File: config.mk
export PLATFORM = asap7
export DESIGN_NAME = gf_add_arbiter
export DESIGN_NICKNAME = d
export VERILOG_FILES = /design/src/rtl/gf_arb_pkg.sv /design/src/rtl/gf_rca_adder.sv /design/src/rtl/rr_grant.sv /design/src/rtl/gf_add_arbiter.sv
export SDC_FILE = /design/constraint.sdc
export NUM_CORES = 1
export LEC_CHECK = 0
export BUFFER_PORTS_ARGS = -buffer_cell BUFx2_ASAP7_75t_R
export CAP_MARGIN = 10
export CORE_MARGIN = 2
export CORE_UTILIZATION = 55
export CORNER = BC
export CTS_BUF_LIST = BUFx8_ASAP7_75t_R
export DETAILED_ROUTE_END_ITERATION = 12
export PLACE_DENSITY = 0.9
export REMOVE_ABC_BUFFERS = 1
export SYNTH_ARGS = -nofsm -noshare
export SYNTH_HDL_FRONTEND = slang
export SYNTH_SLANG_ARGS = --single-unit
File: constraint.sdc
# times in ps, capacitances in fF
create_clock -name clk -period 1625 [get_ports clk]
set_input_delay 0 -clock clk [delete_from_list [all_inputs] [get_ports clk]]
set_output_delay 0 -clock clk [all_outputs]
set_load 5 [all_outputs]
File: src/rtl/gf_arb_pkg.sv
// Shared types and constants for the gf_add_arbiter slice: operand bundle,
// add-mode encoding and output-slot state.
package gf_arb_pkg;

    localparam int   GF_W     = 32;
    localparam int   NREQ_MAX = 8;
    localparam logic MODE_INT = 1'b0;
    localparam logic MODE_GF  = 1'b1;

    typedef struct packed {
        logic [GF_W-1:0] a;
        logic [GF_W-1:0] b;
        logic            gf;
    } gf_arb_req_t;

    typedef enum logic {
        ST_EMPTY = 1'b0,
        ST_FULL  = 1'b1
    } gf_arb_state_t;

endpackage

File: src/rtl/gf_rca_adder.sv
// Shared W-bit adder: ripple-carry integer add (carry-out dropped) or GF(2)
// carry-less add, selected by gf.
module gf_rca_adder #(
    parameter int W = 32
) (
    input  logic [W-1:0] a,
    input  logic [W-1:0] b,
    input  logic         gf,
    output logic [W-1:0] sum
);

    logic [W-1:0] carry_s;

    // Carry chain; the final carry-out is never formed since results wrap.
    always_comb begin
        carry_s      = '0;
        carry_s[0]   = 1'b0;
        for (int i = 0; i < W - 1; i++) begin
            carry_s[i+1] = (a[i] & b[i]) | (carry_s[i] & (a[i] ^ b[i]));
        end
    end

    // GF mode masks every carry, leaving a plain XOR.
    always_comb begin
        sum = '0;
        for (int i = 0; i < W; i++) begin
            sum[i] = a[i] ^ b[i] ^ (carry_s[i] & ~gf);
        end
    end

endmodule

File: src/rtl/rr_grant.sv
// Combinational round-robin picker: searches last+1, last+2, ... (mod NREQ)
// and returns the first requesting index as one-hot and encoded forms.
module rr_grant #(
    parameter int NREQ = 4,
    parameter int IDW  = 2
) (
    input  logic [NREQ-1:0] req,
    input  logic [IDW-1:0]  last,
    output logic [NREQ-1:0] gnt,
    output logic [IDW-1:0]  gnt_idx,
    output logic            gnt_any
);

    logic [IDW-1:0] cand_s;
    logic [IDW-1:0] hit_idx_s;
    logic           hit_s;

    // Walk offsets from farthest to nearest so the nearest requester wins.
    always_comb begin
        cand_s    = last;
        hit_idx_s = last;
        hit_s     = 1'b0;
        for (int k = NREQ; k >= 1; k--) begin
            cand_s    = IDW'((int'(last) + k) % NREQ);
            hit_idx_s = req[cand_s] ? cand_s : hit_idx_s;
            hit_s     = hit_s | req[cand_s];
        end
    end

    // One-hot form of the winning index, zero when nobody requests.
    always_comb begin
        gnt            = '0;
        gnt[hit_idx_s] = hit_s;
    end

    assign gnt_idx = hit_idx_s;
    assign gnt_any = hit_s;

endmodule

File: src/rtl/gf_add_arbiter.sv
// Round-robin arbiter time-sharing one gf_rca_adder among NREQ requesters.
// Optional macro GF_ARB_OPREG_EN inserts an operand register stage (latency 2).
module gf_add_arbiter
    import gf_arb_pkg::*;
#(
    parameter int NREQ = 4,
    parameter int W    = GF_W,
    parameter int IDW  = $clog2(NREQ)
) (
    input  logic              clk,
    input  logic              rst_n,
    input  logic [NREQ-1:0]   req_valid,
    output logic [NREQ-1:0]   req_ready,
    input  logic [NREQ*W-1:0] req_a,
    input  logic [NREQ*W-1:0] req_b,
    input  logic [NREQ-1:0]   req_gf,
    output logic              rsp_valid,
    input  logic              rsp_ready,
    output logic [W-1:0]      rsp_data,
    output logic [IDW-1:0]    rsp_id
);

    logic [NREQ-1:0] gnt_s;
    logic [IDW-1:0]  gnt_idx_s;
    logic            gnt_any_s;
    logic            slot_free_s;
    logic            grant_s;
    gf_arb_req_t     sel_s;
    gf_arb_req_t     add_in_s;
    logic [W-1:0]    sum_s;

    gf_arb_state_t   state_q, state_d;
    logic [W-1:0]    data_q, data_d;
    logic [IDW-1:0]  id_q, id_d;
    logic [IDW-1:0]  last_q, last_d;

    rr_grant #(.NREQ(NREQ), .IDW(IDW)) u_rr_grant (
        .req     (req_valid),
        .last    (last_q),
        .gnt     (gnt_s),
        .gnt_idx (gnt_idx_s),
        .gnt_any (gnt_any_s)
    );

    // Operand mux: pick the granted requester's a, b and mode.
    always_comb begin
        sel_s.a  = req_a[gnt_idx_s*W +: W];
        sel_s.b  = req_b[gnt_idx_s*W +: W];
        sel_s.gf = req_gf[gnt_idx_s];
    end

`ifdef GF_ARB_OPREG_EN
    gf_arb_req_t     op_q, op_d;
    logic            op_valid_q, op_valid_d;
    logic [IDW-1:0]  op_id_q, op_id_d;
    logic            stall_s;

    assign stall_s     = (state_q == ST_FULL) && !rsp_ready;
    assign slot_free_s = !op_valid_q || !stall_s;
    assign add_in_s    = op_q;
`else
    assign slot_free_s = (state_q == ST_EMPTY) || rsp_ready;
    assign add_in_s    = sel_s;
`endif

    // Grants are suppressed while reset is held so no requester sees ready.
    assign grant_s   = rst_n & slot_free_s & gnt_any_s;
    assign req_ready = {NREQ{grant_s}} & gnt_s;

    gf_rca_adder #(.W(W)) u_adder (
        .a   (add_in_s.a),
        .b   (add_in_s.b),
        .gf  (add_in_s.gf),
        .sum (sum_s)
    );

    // Next-state for the output slot, the round-robin pointer and operand stage.
    always_comb begin
        state_d = state_q;
        data_d  = data_q;
        id_d    = id_q;
        last_d  = grant_s ? gnt_idx_s : last_q;
`ifdef GF_ARB_OPREG_EN
        op_valid_d = op_valid_q;
        op_d       = op_q;
        op_id_d    = op_id_q;
        if (grant_s) begin
            op_valid_d = 1'b1;
            op_d       = sel_s;
            op_id_d    = gnt_idx_s;
        end else if (!stall_s) begin
            op_valid_d = 1'b0;
        end else begin
            op_valid_d = op_valid_q;
        end
        if (stall_s) begin
            state_d = state_q;
        end else if (op_valid_q) begin
            state_d = ST_FULL;
            data_d  = sum_s;
            id_d    = op_id_q;
        end else begin
            state_d = ST_EMPTY;
        end
`else
        if (grant_s) begin
            state_d = ST_FULL;
            data_d  = sum_s;
            id_d    = gnt_idx_s;
        end else if (rsp_ready) begin
            state_d = ST_EMPTY;
        end else begin
            state_d = state_q;
        end
`endif
    end

    // State registers; last resets to NREQ-1 so requester 0 leads after reset.
    always_ff @(posedge clk or negedge rst_n) begin
        if (!rst_n) begin
            state_q    <= ST_EMPTY;
            data_q     <= '0;
            id_q       <= '0;
            last_q     <= IDW'(NREQ - 1);
`ifdef GF_ARB_OPREG_EN
            op_valid_q <= 1'b0;
            op_q       <= '0;
            op_id_q    <= '0;
`endif
        end else begin
            state_q    <= state_d;
            data_q     <= data_d;
            id_q       <= id_d;
            last_q     <= last_d;
`ifdef GF_ARB_OPREG_EN
            op_valid_q <= op_valid_d;
            op_q       <= op_d;
            op_id_q    <= op_id_d;
`endif
        end
    end

    assign rsp_valid = (state_q == ST_FULL);
    assign rsp_data  = data_q;
    assign rsp_id    = id_q;

endmodule

==> flow_summary_export.csv, run 1 <==
group,metric,value,unit
clocking,cts_sinks,37,
drt,route.detailed.drc,0,
grt,grt_use_m3,19.5,%
final_layout,n_antenna_cell,0,
sta,max_freq,1480,MHz
synth,synth_cell_type_count,39,
pwr,p_leak,0.0738,µW
floorplan,die-height,16.8,µm
synth,syn_inst,861,
pwr,total_power,629,µW
run_status,status,"finished, final reports clean",
sta,fin_crit_sh,41.5,%
drt,dr.pass1.iters,4,
floorplan,start_util,57.3,%
grt,grt_start_max_net_pins,70,
grt,grt_pass1_vias,7889,
sta,whs,6.16,ps
synth,synth-seq-cells,37,
grt,grt_use_m2,19.3,%
final_layout,fin_nets,1429,
clocking,numCtsBuffers,5,
grt,top_usage_layer,"M3",
synth,synthTopCellsByArea,"AND2x2 (19%), AO21x1 (16%), DFFASRHQNx1 (15%)",
synth,synth_area,90.8,µm²
sta,worst_pin_slew,222,ps
drt,postRouteAntennaNets,0,
grt,use_m4,5.93,%
final_layout,finalInstanceArea,115,µm²
drt,first_iter_violations,189,
sta,rsz0062_at_grt,"false",
floorplan,die_area,284,µm²
setup_path,cp.buffers_inverters,1,
floorplan,die_w,16.8,µm
setup_path,worstSetupStartpointType,"flip-flop",
placement,hpwlAfterDp,2130,µm
setup_path,critPathRequiredTime,1648,ps
final_layout,fill_cells,884,
sta,final.setup.worst_slack,951,ps
drt,via_per_inst,6.67,
drt,routed-via-count,8371,
setup_path,critPathCaptureType,"flip-flop",
synth,ys_warn_count,1,
final_layout,syn_to_final_growth,26.5,%
clocking,clkTransAtPathRegs,12,ps
setup_path,path_class,"flip-flop to flip-flop",
synth,synth.most_common_cell,"AND2x2",
grt,grt_overflow_total,0,
setup_path,cp_common_cell,"OA21x2",
pwr,p_per_area,5480,nW/µm²
final_layout,layout-drive-gt1-share,56.9,%
clocking,cts_tree,"built",
clocking,cts.path.max_buffers,2,
pwr,ir_worst_vdd,1.74,mV
grt,grt_pass1_wl,3900,µm
sta,finalHoldViolCount,0,
setup_path,slowest_delay,64,ps
clocking,root_buffer,"BUFx8",
synth,async_flop_share,100,%
floorplan,ios,306,
sta,tns,0,ps
synth,ys.flop_type,"DFFASRHQNx1",
placement,placed_cell_area,113,µm²
clocking,h-tree-depth,2,
setup_path,crit_family,"compound AO/OA/AOI/OAI gates",
sta,slew_viol_final,0,
clocking,clk_latency,36,ps
floorplan,std_cell_rows,46,
synth,yosysTopAreaCell,"AND2x2",
setup_path,cp.arrival,697,ps
setup_path,slowest_stage,"DFFASRHQNx1",
sta,clock_skew,1.93,ps
synth,ys_top_cells_by_count,"AND2x2 (201), AO21x1 (170), INVx1 (85), NAND2x1 (51)",
synth,synth_top_area_share,19.4,%
min_path,min_path_type,"primary input to async pin",
placement,place_congestion,0.580,
drt,drt-total-wl,2540,µm
sta,setup_viol,0,
synth,seq_area_frac_synth,15.5,%
flow_run,maxCapViolCount,0,
synth,syn_avg_cell_area,0.105,µm²
grt,grt_usage,10.5,%
setup_path,path_max_fanout,69,
placement,dp_slack,944,ps
setup_path,cp_cell_sequence,"AND2x2, AO21x1, AO221x2, BUFx3, OA21x2, OA211x2, OA21x2, AO221x1, AO21x2, OA21x2, OA21x2, OA31x2, OA211x2, AO221x2, OA211x2, NOR2x2, AO21x1, AOI22x1, AO221x1, AO31x2, AOI211x1, OA31x2, OA21x2",
floorplan,core,158,µm²
clocking,cts_setup_buffers,0,
sta,max_slew_margin,30.6,%
placement,portBuffers,305,
drt,wire_per_inst,2.02,µm
sta,layout_min_cycle_time,674,ps
==> routing by layer <==
layer	wire length (µm)	vias to the layer above	part of all wire [%]
M3	1100	587	43
M5	301	0	12
M6	0	0	0
M2	786	4159	31
M7	0	-	0
M4	354	206	14
M1	-	3419	-
==> cell type report <==
type / count / area, µm² / area share, %
Tap cell: 92 / 2.68 / 2.34
Timing Repair Buffer: 317 / 23.3 / 20.3
Clock inverter: 1 / 0.0583 / 0.0508
Inverter: 85 / 3.72 / 3.24
Sequential cell: 37 / 14.0 / 12.2
Tie cell: 37 / 1.62 / 1.41
Clock buffer: 7 / 1.22 / 1.07
Multi-Input combinational cell: 679 / 68.2 / 59.4
==> repair_timing <==
action,4_1_cts,5_1_grt
resized for setup,0,0
hold endpoints to repair,36,0
hold buffers,5,0
==> layout by cell type (no fill, tap or decap), types with 3 or more instances in the layout <==
cell / count
OA21x2: 23
BUFx3: 6
AO21x1: 170
NAND2x1: 51
OAI21x1: 8
OA211x2: 34
XNOR2x2: 47
AOI22x1: 3
AO221x1: 3
TIEHIx1: 37
AO22x1: 3
AO221x2: 3
BUFx2: 310
OR4x1: 4
AOI211x1: 3
BUFx8: 7
MAJx2: 6
AOI21x1: 29
INVx1: 85
NOR2x1: 16
AND4x1: 3
AND2x2: 201
NAND3x1: 3
AND3x1: 15
OR2x2: 13
DFFASRHQNx1: 37
OR3x1: 23
==> path summary, 6_finish.rpt <==
kind | slack (ps) | depth (start not counted) | start | to
min in group clk | 6 | 5 | rsp_ready | rsp_valid$_DFFE_PN0P_
worst min-delay path | 6 | 3 | rst_n | rsp_id[1]$_DFFE_PN0P_
worst max register to register | 951 | 23 | last_q[1]$_DFFE_PN1P_ | rsp_data[30]$_DFFE_PN0P_
worst min register to register | 40 | 1 | rsp_id[0]$_DFFE_PN0P_ | rsp_id[0]$_DFFE_PN0P_
worst max-delay path | 951 | 23 | last_q[1]$_DFFE_PN1P_ | rsp_data[30]$_DFFE_PN0P_
max in group asynchronous | 1568 | 4 | rst_n | rsp_valid$_DFFE_PN0P_
==> worst reg2reg max path: stages (launching register included) <==
cell and delay [ps]:
DFFASRHQNx1 64, AND2x2 27, AO21x1 19, AO221x2 49
BUFx3 61, OA21x2 38, OA211x2 30, OA21x2 20
AO221x1 28, AO21x2 26, OA21x2 24, OA21x2 22
OA31x2 19, OA211x2 26, AO221x2 30, OA211x2 34
NOR2x2 10, AO21x1 16, AOI22x1 12, AO221x1 31
AO31x2 19, AOI211x1 17, OA31x2 27, OA21x2 16
==> cell families (layout without fill, tap and decap cells) <==
kind of cell / after synthesis / count (layout) / share of synthesized area [%]
other cells: 1 / 37 / 0.0482
compound gates: 288 / 288 / 32.4
buf+inv: 144 / 410 / 9.41
xor+xnor: 51 / 51 / 9.04
fa+ha+maj: 6 / 6 / 0.867
flops: 37 / 37 / 15.5
simple gates: 334 / 334 / 32.8
==> state kept, by name, summed over array words and instances (netlist names) <==
| signal | cells |
|---|---|
| rsp_id | 2 |
| last_q | 2 |
| rsp_data | 32 |
| rsp_valid | 1 |
==> power breakdown <==
part           internal [µW]  leakage, µW  switching [µW]
clock network           19.6      0.00110            12.2
registers               57.8      0.00432            6.74
logic                    288       0.0684             245
total                    365       0.0738             264
==> stage by stage <==
| stage | util (%) | instances |
|---|---|---|
| floorplan | - | 838 |
| global placement | 71.4 | 1241 |
| detailed placement | 71.5 | 1242 |
| CTS | 72.5 | 1255 |
| global route | 72.5 | 1255 |
| finish | 72.5 | 1255 |
Note: power is estimated with default switching activity, not from simulation.
==> inputs of run 2 (changes only) <==
- CORE_UTILIZATION: 55 -> 51
- PLACE_DENSITY: 0.9 -> 0.84
- clock period: 1625 -> 635 ps (I/O delays scaled with it)
==> flow_summary_export.csv, run 2 (same netlist as run 1, synthesis figures left out) <==
group,metric,value,unit
setup_path,critPathCaptureType,"flip-flop",
final_layout,n_antenna_cell,0,
grt,grt_usage,9.79,%
clocking,cts.path.max_buffers,2,
setup_path,cp.buffers_inverters,3,
final_layout,final_cell_mix,"BUFx2 (310), AND2x2 (201), AO21x1 (170), INVx1 (86), NAND2x1 (51)",
drt,postRouteAntennaNets,0,
setup_path,cp.arrival,644,ps
setup_path,r2r_cells,21,
min_path,min_path_cells,5,
floorplan,core,172,µm²
drt,route.detailed.drc,0,
floorplan,die_area,301,µm²
setup_path,cp-startpoint,"last_q[1]$_DFFE_PN1P_",
min_path,hold_path.startpoint,"rsp_ready",
run_status,status,"finished, final reports clean",
drt,drt-m2-wl,801,µm
sta,slew_viol_final,0,
sta,max_slew_margin,30.9,%
setup_path,crit_family,"compound AO/OA/AOI/OAI gates",
placement,hpwlAfterDp,2140,µm
grt,grt_pass1_wl,3910,µm
final_layout,syn_to_final_growth,27.5,%
floorplan,die-height,17.3,µm
sta,worst_pin_slew,221,ps
setup_path,slowest_stage,"DFFASRHQNx1",
drt,dr_wl_m4,341,µm
sta,final.setup.worst_slack,13.5,ps
drt,via_per_inst,6.67,
sta,setup_viol,0,
drt,drt-total-wl,2520,µm
clocking,root_buffer,"BUFx8",
final_layout,fin_nets,1436,
placement,place_congestion,0.604,
sta,max_freq,1610,MHz
clocking,clk_latency,37,ps
pwr,p_leak,0.0746,µW
clocking,cts_sinks,37,
clocking,h-tree-depth,2,
sta,fin_crit_sh,97.9,%
placement,dp_slack,20.0,ps
final_layout,fin_cells,1265,
clocking,clkTransAtPathRegs,12,ps
sta,clock_skew,2.22,ps
setup_path,path_depth,21,
clocking,numCtsBuffers,5,
min_path,min_path_type,"primary input to flip-flop",
pwr,total_power,1610,µW
sta,finalHoldViolCount,0,
drt,wire_per_inst,1.99,µm
clocking,cts_tree,"built",
setup_path,path_class,"flip-flop to flip-flop",
final_layout,mostFrequentLayoutCell,"BUFx2",
grt,grt_pass1_vias,7991,
setup_path,cp_cell_sequence,"AND2x2, AO21x1, AO221x2, BUFx3, BUFx3, OA211x2, AO21x1, INVx1, OR3x1, OA31x2, OA211x2, AO221x2, AOI22x1, OR4x1, AO21x1, AOI22x1, AO221x1, AO221x1, AND4x2, OR4x1, AND3x2",
setup_path,cp_common_cell,"AO21x1",
grt,grt_overflow_total,0,
setup_path,slowest_delay,63,ps
drt,first_iter_violations,177,
floorplan,start_util,52.7,%
setup_path,path_max_fanout,49,
final_layout,layout-drive-gt1-share,57.1,%
pwr,p_per_area,13900,nW/µm²
drt,wl_m3,1100,µm
placement,dp.cells,1251,
flow_run,maxCapViolCount,0,
floorplan,ios,306,
drt,routed-via-count,8438,
drt,dr.pass1.iters,4,
final_layout,largest_reg_flops,32,
pwr,ir_worst_vdd,3.51,mV
grt,grt_start_max_net_pins,50,
sta,rsz0062_at_grt,"false",
floorplan,std_cell_rows,48,
final_layout,fill_cells,1027,
sta,layout_min_cycle_time,622,ps
placement,portBuffers,305,
setup_path,critPathRequiredTime,657,ps
floorplan,die_w,17.3,µm
sta,whs,5.80,ps
final_layout,fin_util,67.2,%
setup_path,worstSetupStartpointType,"flip-flop",
setup_path,r2r-start,"last_q[1]$_DFFE_PN1P_",
-- run 2: tightest hold or removal path: cells and delay by family --
kind / cells / cell delay, ps
AO/OA/AOI/OAI: 1 / 13
buffers and inverters: 4 / 41
-- run 2: worst paths after layout --
path | to | slack [ps]
setup reg to reg | rsp_data[31]$_DFFE_PN0P_ | 13
hold / removal | rsp_valid$_DFFE_PN0P_ | 6
max in group asynchronous | last_q[0]$_DFFE_PN1P_ | 579
setup / recovery | rsp_data[31]$_DFFE_PN0P_ | 13
min in group asynchronous | rsp_id[0]$_DFFE_PN0P_ | 6
hold reg to reg | rsp_id[1]$_DFFE_PN0P_ | 40
-- run 2: power by group --
group | switching, µW | total (µW) | internal (µW)
Combinational | 628 | 1370 | 741
Clock | 29.7 | 72.8 | 43.0
Sequential | 17.2 | 165 | 148
Total | 675 | 1610 | 932
-- run 2: metal layers --
layer,vias to the layer above,GRT usage [%]
M7,-,0
M6,0,0
M5,2,6.08
M4,204,5.82
M3,570,18.4
M2,4231,18.1
M1,3431,-
-- run 2: layout make-up --
type	instances	area (µm²)	share of cell area [%]
Clock buffer	6	1.05	0.907
Multi-Input combinational cell	679	68.2	58.9
Clock inverter	1	0.0437	0.0378
Timing Repair Buffer	324	24.3	21.0
Tie cell	37	1.62	1.40
Inverter	85	3.72	3.21
Sequential cell	37	14.0	12.1
Tap cell	96	2.80	2.42
-- run 2: per-stage QoR --
stage | instance area [µm²] | setup TNS [ps]
finish | 116 | 0
global route | 116 | 0
CTS | 115 | 0
detailed placement | 114 | 0
global placement | 114 | 0
floorplan | 87.5 | -6187
-- run 2: what timing repair did --
item / CTS / global route
setup buffers: 0 / 2
setup endpoints to repair: 0 / 2
hold endpoints to repair: 36 / 0
hold buffers: 5 / 0
resized for setup: 0 / 2
==> inputs of run 3 (changes only) <==
- CORE_ASPECT_RATIO: not set -> 0.7
- RECOVER_POWER: not set -> 50
==> flow_summary_export.csv, run 3 (same netlist as run 1, synthesis figures left out) <==
group,metric,value,unit
run_status,status,"finished, final reports clean",
sta,finalHoldViolCount,0,
placement,place_congestion,0.568,
drt,route.detailed.drc,0,
final_layout,syn_to_final_growth,27.5,%
setup_path,endpoint,"rsp_data[30]$_DFFE_PN0P_",
pwr,ir_worst_vdd,4.76,mV
drt,wl_m3,1040,µm
sta,setup_viol,0,
setup_path,path_class,"flip-flop to flip-flop",
pwr,seq_power_share,10.1,%
drt,via_per_inst,6.88,
clocking,cts.path.max_buffers,2,
clocking,root_buffer,"BUFx8",
floorplan,core,171,µm²
drt,dr.pass1.iters,3,
sta,max_freq,1600,MHz
sta,rsz0062_at_grt,"false",
drt,drt-m2-wl,888,µm
drt,first_iter_violations,202,
sta,clock_skew,1.75,ps
floorplan,start_util,52.9,%
clocking,clkTransAtPathRegs,12,ps
floorplan,std_cell_rows,40,
grt,grt_overflow_total,0,
floorplan,die_w,19.9,µm
drt,wire_per_inst,2.11,µm
clocking,h-tree-depth,2,
floorplan,die-height,15.2,µm
clocking,cts_tree,"built",
sta,fin_crit_sh,98.1,%
placement,placed_cell_area,114,µm²
drt,drt-total-wl,2640,µm
pwr,combinationalPowerShare,84.8,%
drt,routed-via-count,8610,
clocking,cts_sinks,37,
placement,dp.cells,1236,
setup_path,rrSetupSlack,12,ps
pwr,total_power,1620,µW
placement,portBuffers,305,
clocking,clk_latency,37,ps
drt,postRouteAntennaNets,0,
setup_path,reg2reg_to,"rsp_data[30]$_DFFE_PN0P_",
sta,whs,6.52,ps
drt,dr_wl_m4,493,µm
sta,worst_pin_slew,225,ps
setup_path,r2r-start,"last_q[1]$_DFFE_PN1P_",
setup_path,critPathCaptureType,"flip-flop",
pwr,p_leak,0.0748,µW
grt,grt_usage,9.89,%
sta,layout_min_cycle_time,623,ps
clocking,numCtsBuffers,5,
setup_path,critPathRequiredTime,658,ps
setup_path,slowest_delay,53,ps
drt,top_layer,"M5",
grt,grt_pass1_vias,7789,
placement,hpwlAfterDp,2210,µm
flow_run,maxCapViolCount,0,
pwr,pwr-share-clk,5.1,%
setup_path,cp-startpoint,"last_q[1]$_DFFE_PN1P_",
final_layout,finalInstanceArea,116,µm²
pwr,internal_power,939,µW
sta,slew_viol_final,0,
pwr,p_per_area,14000,nW/µm²
final_layout,largest_reg_flops,32,
final_layout,layout-drive-gt1-share,57.2,%
floorplan,ios,306,
final_layout,fin_nets,1438,
min_path,min_path_type,"primary input to flip-flop",
setup_path,slowest_stage,"DFFASRHQNx1",
pwr,switching_share,42.1,%
floorplan,die_area,302,µm²
pwr,p_sw,683,µW
grt,grt_start_max_net_pins,48,
setup_path,cp.arrival,647,ps
grt,grt_pass1_wl,3940,µm
final_layout,final_cell_mix,"BUFx2 (310), AND2x2 (201), AO21x1 (170), INVx1 (85), NAND2x1 (51)",
final_layout,mostFrequentLayoutCell,"BUFx2",
setup_path,path_max_fanout,46,
sta,max_slew_margin,29.8,%
final_layout,fin_cells,1252,
final_layout,n_antenna_cell,0,
setup_path,worstSetupStartpointType,"flip-flop",
setup_path,r2r_cells,26,
[run 3: changes by cell type in the layout (fill, tap and decap cells not counted), sizes merged]
cell / before / now
AO221: 6 / 7
BUF: 330 / 332
[run 3: final cells by class]
class	count	area (µm²)
multi-input combinational	680	68.3
fill	1010	55.8
timing repair buffer	325	24.4
sequential	37	14.0
inverter	85	3.72
tap	80	2.33
tie	37	1.62
clock buffer	7	1.22
clock inverter	1	0.0583
[run 3: worst min path at each step]
| stage | startpoint | end | slack [ps] | cells after the start |
|---|---|---|---|---|
| 2_1_floorplan | rst_n | last_q[0]$_DFFE_PN1P_ | -26 | 0 |
| 3_3_place_gp | rsp_ready | rsp_valid$_DFFE_PN0P_ | 22 | 3 |
| 3_5_place_dp | rsp_ready | rsp_valid$_DFFE_PN0P_ | 22 | 3 |
| 4_1_cts | rsp_ready | rsp_valid$_DFFE_PN0P_ | 6 | 5 |
| 5_1_grt | rsp_ready | rsp_valid$_DFFE_PN0P_ | 7 | 5 |
| 6_report | rsp_ready | rsp_valid$_DFFE_PN0P_ | 7 | 5 |
[run 3: worst max-delay path, delay by kind of cell, from the launching register on]
family / cells / cell delay, ps
simple gates: 5 / 97
compound gates: 16 / 335
flops: 1 / 53
buf+inv: 4 / 80
fa+ha+maj: 1 / 20
[run 3: through the flow]
step / worst slack (ps) / utilization, % / setup TNS [ps]
finish: 11.8 / 67.5 / 0
global route: 1.13 / 67.5 / 0
CTS: 7.91 / 67.2 / 0
detailed placement: 9.69 / 66.3 / 0
global placement: 18.9 / 66.2 / 0
floorplan: -350 / - / -6187
[run 3: what timing repair did]
action | in CTS | in global routing
gates resized for setup | 0 | 4
setup endpoints to repair | 0 | 3
setup buffers | 0 | 2
hold endpoints to repair | 36 | 0
hold buffers | 5 | 0
[run 3: metal layers]
layer  GRT usage (%)  vias up
M7                 0        -
M6                 0        0
M5              4.47        0
M4              6.67      167
M3              17.1      668
M2              20.9     4335
M1                 -     3440
[run 3: power by group through the flow]
stage	combinational [µW]	sequential, µW	clock (µW)
2_1_floorplan	1270	165	0
3_3_place_gp	1350	166	0
3_5_place_dp	1370	167	0
4_1_cts	1370	165	82.8
5_1_grt	1430	166	85.5
6_report	1380	164	82.0
